==> src/rtl/divider32_seq.sv <==
// Iterative unsigned restoring divider: one quotient bit per clock, MSB first.
// Start/busy/done handshake; results hold until the next completion or reset.
module divider32_seq #(
    parameter int WIDTH = 32,
    parameter int CNT_W = 6
) (
    input  logic             clk,
    input  logic             rst,
    input  logic             start,
    input  logic [WIDTH-1:0] operand1,
    input  logic [WIDTH-1:0] operand2,
    output logic             busy,
    output logic             done,
    output logic [WIDTH-1:0] quotient,
    output logic [WIDTH-1:0] remainder,
    output logic             div_by_zero
);

    typedef enum logic [1:0] {
        IDLE = 2'd0,
        RUN  = 2'd1,
        DONE = 2'd2
    } state_t;

    state_t           state_q;
    logic [CNT_W-1:0] cnt_q;
    logic             busy_q;
    logic             done_q;
    logic             dbz_q;
    logic [WIDTH-1:0] quo_q;
    logic [WIDTH-1:0] rem_q;

    // Dividend bits shift out of the MSB while quotient bits shift in at the LSB.
    logic [WIDTH-1:0] dvd_q;
    logic [WIDTH-1:0] dvs_q;
    logic [WIDTH-1:0] prem_q;

    logic [WIDTH-1:0] dvd_d;
    logic [WIDTH-1:0] prem_d;
    logic             qbit_d;
    logic             last_iter;

    // The shifted remainder is below 2*divisor, so the sign of the
    // (WIDTH+1)-bit difference is exactly the restoring decision.
    function automatic logic [WIDTH:0] div_step(
        input logic [WIDTH-1:0] prem,
        input logic             nbit,
        input logic [WIDTH-1:0] dvs
    );
        logic [WIDTH:0] shifted;
        logic [WIDTH:0] diff;
        shifted = {prem, nbit};
        diff    = shifted - {1'b0, dvs};
        if (diff[WIDTH]) begin
            div_step = {1'b0, shifted[WIDTH-1:0]};
        end else begin
            div_step = {1'b1, diff[WIDTH-1:0]};
        end
    endfunction

    always_comb begin
        {qbit_d, prem_d} = div_step(prem_q, dvd_q[WIDTH-1], dvs_q);
        dvd_d            = {dvd_q[WIDTH-2:0], qbit_d};
        last_iter        = (cnt_q == CNT_W'(WIDTH - 1));
    end

    always_ff @(posedge clk) begin
        if (rst) begin
            state_q <= IDLE;
            cnt_q   <= '0;
            busy_q  <= 1'b0;
            done_q  <= 1'b0;
            quo_q   <= '0;
            rem_q   <= '0;
            dbz_q   <= 1'b0;
        end else begin
            case (state_q)
                IDLE, DONE: begin
                    done_q <= 1'b0;
                    if (start) begin
                        if (operand2 != '0) begin
                            dvd_q   <= operand1;
                            dvs_q   <= operand2;
                            prem_q  <= '0;
                            cnt_q   <= '0;
                            busy_q  <= 1'b1;
                            state_q <= RUN;
                        end else begin
                            quo_q   <= '1;
                            rem_q   <= operand1;
                            dbz_q   <= 1'b1;
                            done_q  <= 1'b1;
                            state_q <= DONE;
                        end
                    end else begin
                        state_q <= IDLE;
                    end
                end
                RUN: begin
                    dvd_q  <= dvd_d;
                    prem_q <= prem_d;
                    cnt_q  <= cnt_q + CNT_W'(1);
                    if (last_iter) begin
                        quo_q   <= dvd_d;
                        rem_q   <= prem_d;
                        dbz_q   <= 1'b0;
                        busy_q  <= 1'b0;
                        done_q  <= 1'b1;
                        state_q <= DONE;
                    end
                end
                default: begin
                    busy_q  <= 1'b0;
                    done_q  <= 1'b0;
                    state_q <= IDLE;
                end
            endcase
        end
    end

    assign busy        = busy_q;
    assign done        = done_q;
    assign quotient    = quo_q;
    assign remainder   = rem_q;
    assign div_by_zero = dbz_q;

endmodule

==> config.mk <==
export PLATFORM = asap7
export DESIGN_NAME = divider32_seq
export DESIGN_NICKNAME = d
export VERILOG_FILES = /design/src/rtl/divider32_seq.sv
export SDC_FILE = /design/constraint.sdc
export NUM_CORES = 1
export LEC_CHECK = 0
export BUFFER_PORTS_ARGS = -buffer_cell BUFx2_ASAP7_75t_R
export CELL_PAD_IN_SITES_DETAIL_PLACEMENT = 1
export CELL_PAD_IN_SITES_GLOBAL_PLACEMENT = 1
export CORE_ASPECT_RATIO = 1.1
export CORE_MARGIN = 2
export CORE_UTILIZATION = 48
export CORNER = TC
export CTS_BUF_LIST = BUFx4_ASAP7_75t_R
export DETAILED_ROUTE_END_ITERATION = 10
export GPL_ROUTABILITY_DRIVEN = 0
export PLACE_DENSITY_LB_ADDON = 0.1
export SLEW_MARGIN = 40
export SYNTH_ARGS = -nofsm -noshare
export SYNTH_HDL_FRONTEND = slang
export SYNTH_SLANG_ARGS = --single-unit
export TNS_END_PERCENT = 20
==> constraint.sdc <==
# times in ps, capacitances in fF
create_clock -name clk -period 583 [get_ports clk]
set_input_delay 145.75 -clock clk [delete_from_list [all_inputs] [get_ports clk]]
set_output_delay 145.75 -clock clk [all_outputs]
set_load 2 [all_outputs]
==> flow_results.xml, run 1 <==
<?xml version="1.0" encoding="UTF-8"?>
<metrics>
  <group name="logic_synthesis">
    <metric name="synth.ff_latch_count" unit="">170</metric>
    <metric name="synth.top_cells.by_area" unit="">DFFHQNx1_ASAP7_75t_R (32%), NAND2x1_ASAP7_75t_R (6.3%), AO21x1_ASAP7_75t_R (6.2%)</metric>
    <metric name="synthesis.area_per_instance" unit="sq um">0.125</metric>
    <metric name="synth.most_common_cell" unit="">DFFHQNx1_ASAP7_75t_R</metric>
    <metric name="synth_area" unit="sq um">156</metric>
    <metric name="syn-num-nets" unit="">1321</metric>
    <metric name="syn-instance-count" unit="">1253</metric>
    <metric name="synth_largest_type_area_fraction" unit="">0.317</metric>
    <metric name="ys_top_cells_by_count" unit="">DFFHQNx1_ASAP7_75t_R (170), INVx1_ASAP7_75t_R (155), NAND2x1_ASAP7_75t_R (112), AO21x1_ASAP7_75t_R (111), OA21x2_ASAP7_75t_R (95)</metric>
    <metric name="yosys.area.top_type" unit="">DFFHQNx1_ASAP7_75t_R</metric>
    <metric name="synth_sequential_area_ratio" unit="">0.317</metric>
    <metric name="ys_warn_count" unit="">1</metric>
    <metric name="netlist-cell-type-count" unit="">47</metric>
    <metric name="asyncSetResetFlopFracSynth" unit="">0</metric>
    <metric name="ys.flop_type" unit="">DFFHQNx1_ASAP7_75t_R</metric>
  </group>
  <group name="sta">
    <metric name="maxClockFrequency" unit="MHz">1910</metric>
    <metric name="setup_viols_final" unit="">0</metric>
    <metric name="finalHoldViolations" unit="">0</metric>
    <metric name="final_period_minus_worst_setup_slack" unit="ps">523</metric>
    <metric name="unrepaired_setup_endpoints_after_global_routing" unit="">false</metric>
    <metric name="timing.setup.tns" unit="ps">0</metric>
    <metric name="final-max-slew-violation-count" unit="">0</metric>
    <metric name="layout_worst_path_cycle_share" unit="">0.897</metric>
    <metric name="finClkSkew" unit="ps">6.54</metric>
    <metric name="setup_slack" unit="ps">60.1</metric>
    <metric name="tightest_slew" unit="ps">173</metric>
    <metric name="relative_slew_slack" unit="">0.459</metric>
  </group>
  <group name="clocking">
    <metric name="postCtsSetupRepairBufs" unit="">0</metric>
    <metric name="holdBufCountCts" unit="">0</metric>
    <metric name="cts-htree-levels" unit="">4</metric>
    <metric name="number_of_buffers_inserted_during_clock_tree_synthesis" unit="">17</metric>
    <metric name="total_clock_sinks" unit="">170</metric>
    <metric name="clk_tree_root_cell" unit="">BUFx4_ASAP7_75t_R</metric>
    <metric name="postCtsResizedCells" unit="">0</metric>
    <metric name="cts_tree" unit="">built</metric>
    <metric name="clk_transition_reported_paths" unit="ps">30</metric>
    <metric name="clk_path_buf_depth" unit="">2</metric>
    <metric name="clock_latency" unit="ps">79</metric>
  </group>
  <group name="power_and_ir_drop">
    <metric name="leakage" unit="nW">146</metric>
    <metric name="cellPowerDensity" unit="nW/um^2">8750</metric>
    <metric name="seq_power_share" unit="">0.351</metric>
    <metric name="peakVddDrop" unit="V">0.00237</metric>
    <metric name="clockPowerShare" unit="">0.139</metric>
    <metric name="net_switching_power_figure" unit="uW">590</metric>
    <metric name="combinationalPowerShare" unit="">0.510</metric>
    <metric name="p_int" unit="uW">892</metric>
    <metric name="switching_share" unit="">0.398</metric>
  </group>
  <group name="drt">
    <metric name="ant_nets" unit="">0</metric>
    <metric name="wl_per_cell" unit="um">2.48</metric>
    <metric name="route.detailed.vias_per_inst" unit="">7.61</metric>
    <metric name="post-route-drc-count" unit="">0</metric>
    <metric name="drt_first_iter_violations" unit="">240</metric>
    <metric name="dr.pass1.iters" unit="">4</metric>
    <metric name="postRouteWirelength" unit="um">3700</metric>
    <metric name="route.vias.total" unit="">11400</metric>
  </group>
  <group name="cells_and_area">
    <metric name="layout.nets" unit="">1409</metric>
    <metric name="post_route_cells_drive_above_1_share" unit="">0.396</metric>
    <metric name="number_of_antenna_cells_inserted" unit="">0</metric>
    <metric name="synthToLayoutAreaGrowth" unit="%">8.33</metric>
  </group>
  <group name="critical_path">
    <metric name="kind_of_capture_point_of_the_worst_setup_path" unit="">flop</metric>
    <metric name="worst_path_class_setup" unit="">flop to flop</metric>
    <metric name="crit_required" unit="ps">657</metric>
    <metric name="worstPathMaxFanout" unit="">22</metric>
    <metric name="critical_path_arrival" unit="ps">597</metric>
    <metric name="worst_path_max_delay_cell" unit="">AO21x1_ASAP7_75t_R</metric>
    <metric name="start_kind" unit="">flop</metric>
    <metric name="critical_path.most_common_cell" unit="">AO21x1_ASAP7_75t_R</metric>
    <metric name="worstPathCellList" unit="">INVx1 -&gt; NOR2x1 -&gt; FAx1 -&gt; MAJx2 -&gt; OA211x2 -&gt; OR2x2 -&gt; AO21x2 -&gt; NAND3x2 -&gt; AO21x1 -&gt; BUFx6f -&gt; AO21x1 -&gt; AOI22x1 -&gt; OA21x2</metric>
    <metric name="cp_slowest_stage_delay" unit="ps">74</metric>
  </group>
  <group name="die">
    <metric name="die_h" unit="um">22.9</metric>
    <metric name="floorplan.initialDensity" unit="">0.490</metric>
    <metric name="floorplan.die_area" unit="sq um">486</metric>
    <metric name="ios" unit="">134</metric>
    <metric name="floorplan.core_area" unit="sq um">319</metric>
    <metric name="rows" unit="">69</metric>
    <metric name="floorplan.die.width" unit="um">21.2</metric>
  </group>
  <group name="placed_design">
    <metric name="dp_hpwl" unit="um">2900</metric>
    <metric name="portBuffers" unit="">133</metric>
    <metric name="dpl_worst_slack" unit="ps">27.0</metric>
  </group>
  <group name="job">
    <metric name="cap_viol_max_count" unit="">0</metric>
  </group>
  <group name="global_routing">
    <metric name="grt_pass1_vias" unit="">10400</metric>
    <metric name="grt_pass1_wl" unit="um">5690</metric>
    <metric name="grt_overflow" unit="">0</metric>
    <metric name="grt_max_degree" unit="">101</metric>
    <metric name="gr-usage-all-layers" unit="">0.0898</metric>
  </group>
  <group name="outcome">
    <metric name="run_status" unit="">completed</metric>
  </group>
  <group name="min_path">
    <metric name="timing.hold.worst.class" unit="">flop to flop</metric>
  </group>
</metrics>
kinds of logic (layout without fill, tap and decap cells):
family	Yosys count	in the layout	share of synthesized area
XOR/XNOR	76	76	0.0791
AO/OA/AOI/OAI	423	423	0.308
buffers and inverters	240	341	0.0898
AND/OR/NAND/NOR	332	332	0.196
flip-flops	170	170	0.317
adder cells (fa/ha/maj)	12	12	0.0105
power groups by stage:
stage	logic (mW)	registers, mW	clock network, mW
final	0.756	0.520	0.206
after global routing	0.789	0.526	0.220
after CTS	0.755	0.520	0.209
after detailed placement	0.753	0.534	0
after global placement	0.747	0.534	0
after floorplan	0.689	0.507	0
per-layer routing:
metal	GRT usage	routed length [um]
M3	0.170	1690
M7	0	0
M6	0	0
M2	0.222	1660
M4	0.0255	266
M5	0.0183	88
registers in the layout, indices dropped and copies added, names as in the netlist, 2 cells and up:
register   count
dvd_q         32
quotient      32
remainder     32
dvs_q         32
prem_q        32
state_q        2
cnt_q          6
critical path: cells and delay by family, from the launching register on:
kind / cells / cell delay [ps]
and+or+nand+nor: 3 / 83
adders and majority gates: 2 / 80
DFF: 1 / 62
buffers and inverters: 2 / 64
AOI/OAI and AO/OA: 6 / 215
stage by stage:
stage	cells	utilization	area, sq um	hold WS (ps)	total power, mW
6_report	1492	0.531	169	55.1	1.48
5_1_grt	1492	0.531	169	56.7	1.54
4_1_cts	1492	0.531	169	55.4	1.48
3_5_place_dp	1460	0.517	165	55.7	1.29
3_3_place_gp	1460	0.517	165	55.3	1.28
2_1_floorplan	1253	-	156	53.5	1.20
cells in the final DEF, fill, tap and decap left out, types with 4 or more instances in the layout:
cell type | Yosys | layout
XOR2x2_ASAP7_75t_R | 8 | 8
AND3x1_ASAP7_75t_R | 41 | 41
BUFx3_ASAP7_75t_R | 13 | 11
AO21x1_ASAP7_75t_R | 111 | 110
OA31x2_ASAP7_75t_R | 9 | 9
AOI22x1_ASAP7_75t_R | 20 | 20
BUFx2_ASAP7_75t_R | 54 | 133
MAJx2_ASAP7_75t_R | 11 | 11
OR4x1_ASAP7_75t_R | 10 | 10
OR3x1_ASAP7_75t_R | 43 | 43
OR2x2_ASAP7_75t_R | 12 | 12
XNOR2x2_ASAP7_75t_R | 56 | 56
NOR2x1_ASAP7_75t_R | 37 | 37
AO22x1_ASAP7_75t_R | 17 | 17
BUFx4_ASAP7_75t_R | 0 | 17
NAND2x1_ASAP7_75t_R | 112 | 112
AO31x2_ASAP7_75t_R | 4 | 4
OA211x2_ASAP7_75t_R | 82 | 82
XNOR2x1_ASAP7_75t_R | 12 | 12
CKINVDCx5p33_ASAP7_75t_R | 0 | 6
AOI211x1_ASAP7_75t_R | 4 | 4
AOI21x1_ASAP7_75t_R | 41 | 41
BUFx6f_ASAP7_75t_R | 9 | 7
INVx1_ASAP7_75t_R | 155 | 154
AO32x1_ASAP7_75t_R | 12 | 12
AO221x1_ASAP7_75t_R | 14 | 14
INVx2_ASAP7_75t_R | 3 | 6
OA21x2_ASAP7_75t_R | 95 | 95
AND2x2_ASAP7_75t_R | 53 | 53
AND4x1_ASAP7_75t_R | 5 | 5
INVx3_ASAP7_75t_R | 0 | 4
DFFHQNx1_ASAP7_75t_R | 170 | 170
area by class of cell:
| type | instances | area, sq um |
|---|---|---|
| Tap cell | 138 | 4.02 |
| Clock inverter | 15 | 2.64 |
| Sequential cell | 170 | 49.6 |
| Fill cell | 2291 | 150 |
| Inverter | 158 | 6.97 |
| Multi-Input combinational cell | 843 | 92.8 |
| Timing Repair Buffer | 151 | 11.7 |
| Clock buffer | 17 | 1.74 |
worst paths after layout:
kind	slack, ps	start	cells after the start	end
worst max-delay path	60	dvd_q[31]$_DFFE_PP_	13	prem_q[13]$_SDFFCE_PN0P_
worst min-delay path	55	dvd_q[30]$_DFFE_PP_	1	dvd_q[30]$_DFFE_PP_
worst max register to register	60	dvd_q[31]$_DFFE_PP_	13	prem_q[13]$_SDFFCE_PN0P_
worst min register to register	55	dvd_q[30]$_DFFE_PP_	1	dvd_q[30]$_DFFE_PP_
(Power assumes the default switching activity.)
==> run 2, diff against run 1 <==
- GPL_TIMING_DRIVEN: default -> 0
==> run 2 against run 1 <==
Net effect:
- die area stayed put
- sequential cell count unchanged
- highest routed layer unchanged
- first-iteration DRC count decreased by 14%
- largest power group unchanged
- power grew 0.81%
==> flow_results.xml, run 2 (synthesis results as in run 1) <==
<?xml version="1.0" encoding="UTF-8"?>
<metrics>
  <group name="cells_and_area">
    <metric name="post_route_cells_drive_above_1_share" unit="">0.421</metric>
    <metric name="synthToLayoutAreaGrowth" unit="%">10.7</metric>
    <metric name="final_common_cell" unit="">BUFx2_ASAP7_75t_R</metric>
    <metric name="most_frequent_cells_in_the_layout" unit="">BUFx2_ASAP7_75t_R (186), DFFHQNx1_ASAP7_75t_R (170), INVx1_ASAP7_75t_R (155)</metric>
    <metric name="layout.nets" unit="">1472</metric>
    <metric name="number_of_antenna_cells_inserted" unit="">0</metric>
    <metric name="register_area" unit="sq um">49.6</metric>
    <metric name="n_fill_cell" unit="">2373</metric>
    <metric name="multi_input_gate_area" unit="sq um">92.8</metric>
  </group>
  <group name="clocking">
    <metric name="clk_transition_reported_paths" unit="ps">28</metric>
    <metric name="clk_path_buf_depth" unit="">2</metric>
    <metric name="postCtsSetupRepairBufs" unit="">0</metric>
    <metric name="clock_latency" unit="ps">82</metric>
    <metric name="holdBufCountCts" unit="">0</metric>
    <metric name="cts_tree" unit="">built</metric>
    <metric name="total_clock_sinks" unit="">170</metric>
    <metric name="clk_tree_root_cell" unit="">BUFx4_ASAP7_75t_R</metric>
    <metric name="postCtsResizedCells" unit="">0</metric>
    <metric name="cts-htree-levels" unit="">4</metric>
    <metric name="number_of_buffers_inserted_during_clock_tree_synthesis" unit="">17</metric>
  </group>
  <group name="sta">
    <metric name="final_period_minus_worst_setup_slack" unit="ps">488</metric>
    <metric name="finalHoldViolations" unit="">0</metric>
    <metric name="layout_worst_path_cycle_share" unit="">0.836</metric>
    <metric name="fin_hold_ws" unit="ps">55.2</metric>
    <metric name="timing.setup.tns" unit="ps">0</metric>
    <metric name="unrepaired_setup_endpoints_after_global_routing" unit="">false</metric>
    <metric name="tightest_slew" unit="ps">78.7</metric>
    <metric name="maxClockFrequency" unit="MHz">2050</metric>
    <metric name="setup_viols_final" unit="">0</metric>
    <metric name="final-max-slew-violation-count" unit="">0</metric>
    <metric name="relative_slew_slack" unit="">0.754</metric>
    <metric name="finClkSkew" unit="ps">8.50</metric>
  </group>
  <group name="die">
    <metric name="floorplan.die_area" unit="sq um">486</metric>
    <metric name="ios" unit="">134</metric>
    <metric name="floorplan.die.width" unit="um">21.2</metric>
    <metric name="rows" unit="">69</metric>
    <metric name="floorplan.initialDensity" unit="">0.490</metric>
    <metric name="die_h" unit="um">22.9</metric>
    <metric name="floorplan.core_area" unit="sq um">319</metric>
  </group>
  <group name="power_and_ir_drop">
    <metric name="leakage" unit="nW">153</metric>
    <metric name="cellPowerDensity" unit="nW/um^2">8630</metric>
    <metric name="peakVddDrop" unit="V">0.00223</metric>
  </group>
  <group name="critical_path">
    <metric name="worst_path_class_setup" unit="">flop to flop</metric>
    <metric name="kind_of_capture_point_of_the_worst_setup_path" unit="">flop</metric>
    <metric name="start_kind" unit="">flop</metric>
    <metric name="worstPathMaxFanout" unit="">10</metric>
    <metric name="critical_path_arrival" unit="ps">562</metric>
    <metric name="crit_required" unit="ps">657</metric>
  </group>
  <group name="drt">
    <metric name="ant_nets" unit="">0</metric>
    <metric name="post-route-drc-count" unit="">0</metric>
    <metric name="dr.pass1.iters" unit="">3</metric>
    <metric name="postRouteWirelength" unit="um">3980</metric>
    <metric name="route.vias.total" unit="">11600</metric>
    <metric name="drt_first_iter_violations" unit="">206</metric>
    <metric name="route.detailed.vias_per_inst" unit="">7.45</metric>
    <metric name="wl_per_cell" unit="um">2.56</metric>
  </group>
  <group name="global_routing">
    <metric name="grt_overflow" unit="">0</metric>
    <metric name="gr-usage-all-layers" unit="">0.0964</metric>
    <metric name="grt_pass1_vias" unit="">11000</metric>
    <metric name="grt_pass1_wl" unit="um">5980</metric>
    <metric name="grt_max_degree" unit="">17</metric>
  </group>
  <group name="job">
    <metric name="cap_viol_max_count" unit="">0</metric>
  </group>
  <group name="outcome">
    <metric name="run_status" unit="">completed</metric>
  </group>
  <group name="placed_design">
    <metric name="portBuffers" unit="">132</metric>
    <metric name="dp_hpwl" unit="um">3250</metric>
  </group>
  <group name="min_path">
    <metric name="timing.hold.worst.class" unit="">flop to flop</metric>
  </group>
</metrics>
[run 2: cell count changes in the layout (fill, tap and decap cells not counted), sizes merged]
cell | before | now
INV | 167 | 170
BUF | 168 | 233
CKINVDC | 6 | 0
[run 2: report_power, final]
group / internal (mW) / switching (mW) / total [mW]
sequential: 0.430 / 0.0737 / 0.504
clock: 0.0695 / 0.133 / 0.203
combinational: 0.408 / 0.380 / 0.788
total: 0.907 / 0.587 / 1.49
[run 2: final cells by class]
cell class,instances,area share
Tap cell,138,0.0232
Clock buffer,19,0.0112
Multi-Input combinational cell,843,0.536
Inverter,158,0.0402
Clock inverter,12,0.00657
Timing Repair Buffer,132,0.0556
Buffer,82,0.0409
Sequential cell,170,0.286
[run 2: worst paths after layout]
kind	depth (start not counted)	from	end	slack (ps)
max	13	dvd_q[31]$_DFFE_PP_	prem_q[13]$_SDFFCE_PN0P_	95
min	1	dvd_q[8]$_DFFE_PP_	dvd_q[8]$_DFFE_PP_	55
max reg2reg	13	dvd_q[31]$_DFFE_PP_	prem_q[13]$_SDFFCE_PN0P_	95
min reg2reg	1	dvd_q[8]$_DFFE_PP_	dvd_q[8]$_DFFE_PP_	55
[run 2: metal layers]
layer  global-route usage  vias to the layer above  wire length [um]
M2                  0.214                     6429              1610
M1                      -                     4589                 -
M4                 0.0277                       92               304
M7                      0                        -                 0
M5                 0.0211                        0               104
M3                  0.202                      467              1960
M6                      0                        0                 0
[run 2: metrics by stage]
| step | worst slack [ps] | total power [mW] | util | cell area, sq um | cells |
|---|---|---|---|---|---|
| 2_1_floorplan | 103 | 1.20 | - | 156 | 1253 |
| 3_3_place_gp | 35.4 | 1.29 | 0.533 | 170 | 1523 |
| 3_5_place_dp | 35.1 | 1.30 | 0.533 | 170 | 1523 |
| 4_1_cts | 100 | 1.49 | 0.543 | 173 | 1554 |
| 5_1_grt | 78.1 | 1.54 | 0.543 | 173 | 1554 |
| 6_report | 95.3 | 1.49 | 0.543 | 173 | 1554 |
[run 2: worst max-delay path, cell delays in order (launching register included)]
cell and delay [ps]:
DFFHQNx1_ASAP7_75t_R 61, INVx1_ASAP7_75t_R 21, NOR2x1_ASAP7_75t_R 23, FAx1_ASAP7_75t_R 39, MAJx2_ASAP7_75t_R 40, OA211x2_ASAP7_75t_R 34, OR2x2_ASAP7_75t_R 34, AO21x2_ASAP7_75t_R 34
NAND3x2_ASAP7_75t_R 26, AO21x1_ASAP7_75t_R 38, BUFx2_ASAP7_75t_R 42, AND3x1_ASAP7_75t_R 33, AOI22x1_ASAP7_75t_R 19, OA21x2_ASAP7_75t_R 31
==> run 3, diff against run 2 <==
- CORE_UTILIZATION: 48 -> 43
- clock period: 583 -> 420 ps (I/O delays scaled with it)
==> run 3 against run 2 <==
Net effect:
- the flow now finishes with violations (setup timing)
- critical path depth increased by 1
- hold slack got worse by 15 ps
- global-route usage decreased by 0.29 points
- worst setup slack got worse by 110 ps
- clock power increased by 44%
- wire length increased by 5.7%
- clock-buffer cell count decreased by 1
- maximum frequency increased by 13%
- sequential share of layout area decreased by 0.62 points
- power increased by 43%
- critical endpoint is now prem_q[12]$_SDFFCE_PN0P_
- highest routed layer unchanged
==> flow_results.xml, run 3 (synthesis results as in run 1) <==
<?xml version="1.0" encoding="UTF-8"?>
<metrics>
  <group name="drt">
    <metric name="dr.pass1.iters" unit="">4</metric>
    <metric name="drt_first_iter_violations" unit="">188</metric>
    <metric name="ant_nets" unit="">0</metric>
    <metric name="route.vias.total" unit="">11900</metric>
    <metric name="route.detailed.vias_per_inst" unit="">7.47</metric>
    <metric name="postRouteWirelength" unit="um">4210</metric>
    <metric name="wl_per_cell" unit="um">2.64</metric>
    <metric name="post-route-drc-count" unit="">0</metric>
  </group>
  <group name="sta">
    <metric name="finalHoldViolations" unit="">0</metric>
    <metric name="setup_slack" unit="ps">-12.8</metric>
    <metric name="unrepaired_setup_endpoints_after_global_routing" unit="">true</metric>
    <metric name="final_period_minus_worst_setup_slack" unit="ps">433</metric>
    <metric name="relative_slew_slack" unit="">0.776</metric>
    <metric name="final-max-slew-violation-count" unit="">0</metric>
    <metric name="layout_worst_path_cycle_share" unit="">1.03</metric>
    <metric name="maxClockFrequency" unit="MHz">2310</metric>
    <metric name="setup_viols_final" unit="">57</metric>
    <metric name="finClkSkew" unit="ps">7.92</metric>
    <metric name="tightest_slew" unit="ps">71.8</metric>
    <metric name="timing.setup.tns" unit="ps">-368</metric>
  </group>
  <group name="power_and_ir_drop">
    <metric name="switching_share" unit="">0.393</metric>
    <metric name="leakage" unit="nW">160</metric>
    <metric name="peakVddDrop" unit="V">0.00278</metric>
    <metric name="cellPowerDensity" unit="nW/um^2">12100</metric>
    <metric name="design_power_total" unit="mW">2.14</metric>
    <metric name="clockPowerShare" unit="">0.136</metric>
    <metric name="p_int" unit="mW">1.30</metric>
    <metric name="combinationalPowerShare" unit="">0.537</metric>
    <metric name="net_switching_power_figure" unit="uW">843</metric>
    <metric name="seq_power_share" unit="">0.327</metric>
  </group>
  <group name="die">
    <metric name="floorplan.core_area" unit="sq um">357</metric>
    <metric name="floorplan.die_area" unit="sq um">532</metric>
    <metric name="rows" unit="">73</metric>
    <metric name="ios" unit="">134</metric>
    <metric name="floorplan.die.width" unit="um">22.2</metric>
    <metric name="die_h" unit="um">24</metric>
    <metric name="floorplan.initialDensity" unit="">0.439</metric>
  </group>
  <group name="cells_and_area">
    <metric name="most_frequent_cells_in_the_layout" unit="">BUFx2_ASAP7_75t_R (179), INVx1_ASAP7_75t_R (153), DFFHQNx1_ASAP7_75t_R (152)</metric>
    <metric name="post_route_cells_drive_above_1_share" unit="">0.452</metric>
    <metric name="final-instance-count-excl-fill" unit="">1593</metric>
    <metric name="postLayoutCellArea" unit="sq um">178</metric>
    <metric name="final_common_cell" unit="">BUFx2_ASAP7_75t_R</metric>
    <metric name="number_of_antenna_cells_inserted" unit="">0</metric>
    <metric name="synthToLayoutAreaGrowth" unit="%">13.8</metric>
    <metric name="layout.nets" unit="">1502</metric>
  </group>
  <group name="clocking">
    <metric name="clk_transition_reported_paths" unit="ps">31</metric>
    <metric name="total_clock_sinks" unit="">170</metric>
    <metric name="holdBufCountCts" unit="">0</metric>
    <metric name="clk_path_buf_depth" unit="">2</metric>
    <metric name="cts_tree" unit="">built</metric>
    <metric name="clk_tree_root_cell" unit="">BUFx4_ASAP7_75t_R</metric>
    <metric name="clock_latency" unit="ps">85</metric>
    <metric name="number_of_buffers_inserted_during_clock_tree_synthesis" unit="">17</metric>
    <metric name="cts-htree-levels" unit="">4</metric>
  </group>
  <group name="job">
    <metric name="cap_viol_max_count" unit="">0</metric>
  </group>
  <group name="critical_path">
    <metric name="critical_path_arrival" unit="ps">503</metric>
    <metric name="kind_of_capture_point_of_the_worst_setup_path" unit="">flop</metric>
    <metric name="worst_path_class_setup" unit="">flop to flop</metric>
    <metric name="crit_required" unit="ps">490</metric>
    <metric name="worstPathMaxFanout" unit="">10</metric>
    <metric name="start_kind" unit="">flop</metric>
  </group>
  <group name="placed_design">
    <metric name="placed_cell_area" unit="sq um">170</metric>
    <metric name="dpl_worst_slack" unit="ps">-72.2</metric>
    <metric name="placedCellCount" unit="">1531</metric>
    <metric name="dp_hpwl" unit="um">3330</metric>
    <metric name="portBuffers" unit="">132</metric>
  </group>
  <group name="outcome">
    <metric name="failing_checks" unit="">setup timing</metric>
    <metric name="run_status" unit="">complete, but fails checks</metric>
  </group>
  <group name="global_routing">
    <metric name="gr-usage-all-layers" unit="">0.0935</metric>
    <metric name="grt_overflow" unit="">0</metric>
    <metric name="grt_max_degree" unit="">17</metric>
    <metric name="grt_pass1_vias" unit="">11100</metric>
    <metric name="grt_pass1_wl" unit="um">6210</metric>
  </group>
  <group name="min_path">
    <metric name="timing.hold.worst.class" unit="">input port to flop</metric>
  </group>
</metrics>
==> run 3: final cells by class <==
type                    instances  area (sq um)
plain buffers                  82          7.57
clock buffers                  18          1.84
clock inverters                14          2.00
fillers                      2536           179
inverters                     158          6.98
multi-input cells             843          93.1
flip-flops and latches        170          49.8
well taps                     146          4.26
repair buffers                162          12.3
==> run 3: layer usage <==
layer  vias up  GRT usage  wire [um]
M7           -          0          0
M6           0          0          0
M5           0     0.0261        132
M4         112     0.0231        306
M3         533      0.193       2080
M2        6605      0.211       1690
M1        4650          -          -
==> run 3: final timing paths <==
path,slack [ps],cells past startpoint,endpoint,from
max,-13,14,prem_q[12]$_SDFFCE_PN0P_,dvd_q[31]$_DFFE_PP_
min,40,2,dvs_q[4]$_DFFE_PP_,operand2[4]
max reg2reg,-13,14,prem_q[12]$_SDFFCE_PN0P_,dvd_q[31]$_DFFE_PP_
min reg2reg,55,1,dvd_q[10]$_DFFE_PP_,dvd_q[10]$_DFFE_PP_
==> run 3: worst max-delay path, stage by stage (launching register included) <==
cell                  delay (ps)
DFFHQNx1_ASAP7_75t_R          62
INVx2_ASAP7_75t_R             17
NOR2x2_ASAP7_75t_R            15
FAx1_ASAP7_75t_R              34
MAJx2_ASAP7_75t_R             34
OA211x2_ASAP7_75t_R           29
OR2x6_ASAP7_75t_R             22
AO21x2_ASAP7_75t_R            25
NAND3x2_ASAP7_75t_R           17
AO21x1_ASAP7_75t_R            28
BUFx6f_ASAP7_75t_R            23
BUFx4f_ASAP7_75t_R            26
AO21x1_ASAP7_75t_R            28
AOI22x1_ASAP7_75t_R           22
OA21x2_ASAP7_75t_R            30
==> run 3: timing repair <==
action | 4_1_cts | 5_1_grt
setup buffers | 19 | 10
resized for setup | 40 | 8
cloned | 1 | 0
hold endpoints to repair | 0 | 0
setup endpoints to repair | 66 | 66
pin swaps | 16 | 17
==> run 3: power by group through the flow <==
stage | sequential [mW] | combinational (mW) | clock, mW
4_1_cts | 0.700 | 1.13 | 0.295
3_5_place_dp | 0.721 | 1.09 | 0
6_report | 0.701 | 1.15 | 0.292
3_3_place_gp | 0.720 | 1.08 | 0
5_1_grt | 0.707 | 1.20 | 0.310
2_1_floorplan | 0.704 | 0.957 | 0
==> run 3: per-stage QoR <==
stage               hold WS [ps]   util
floorplan                   53.5      -
global placement            55.8  0.478
detailed placement          55.9  0.478
CTS                         35.2  0.496
global route                31.2  0.499
finish                      40.3  0.499
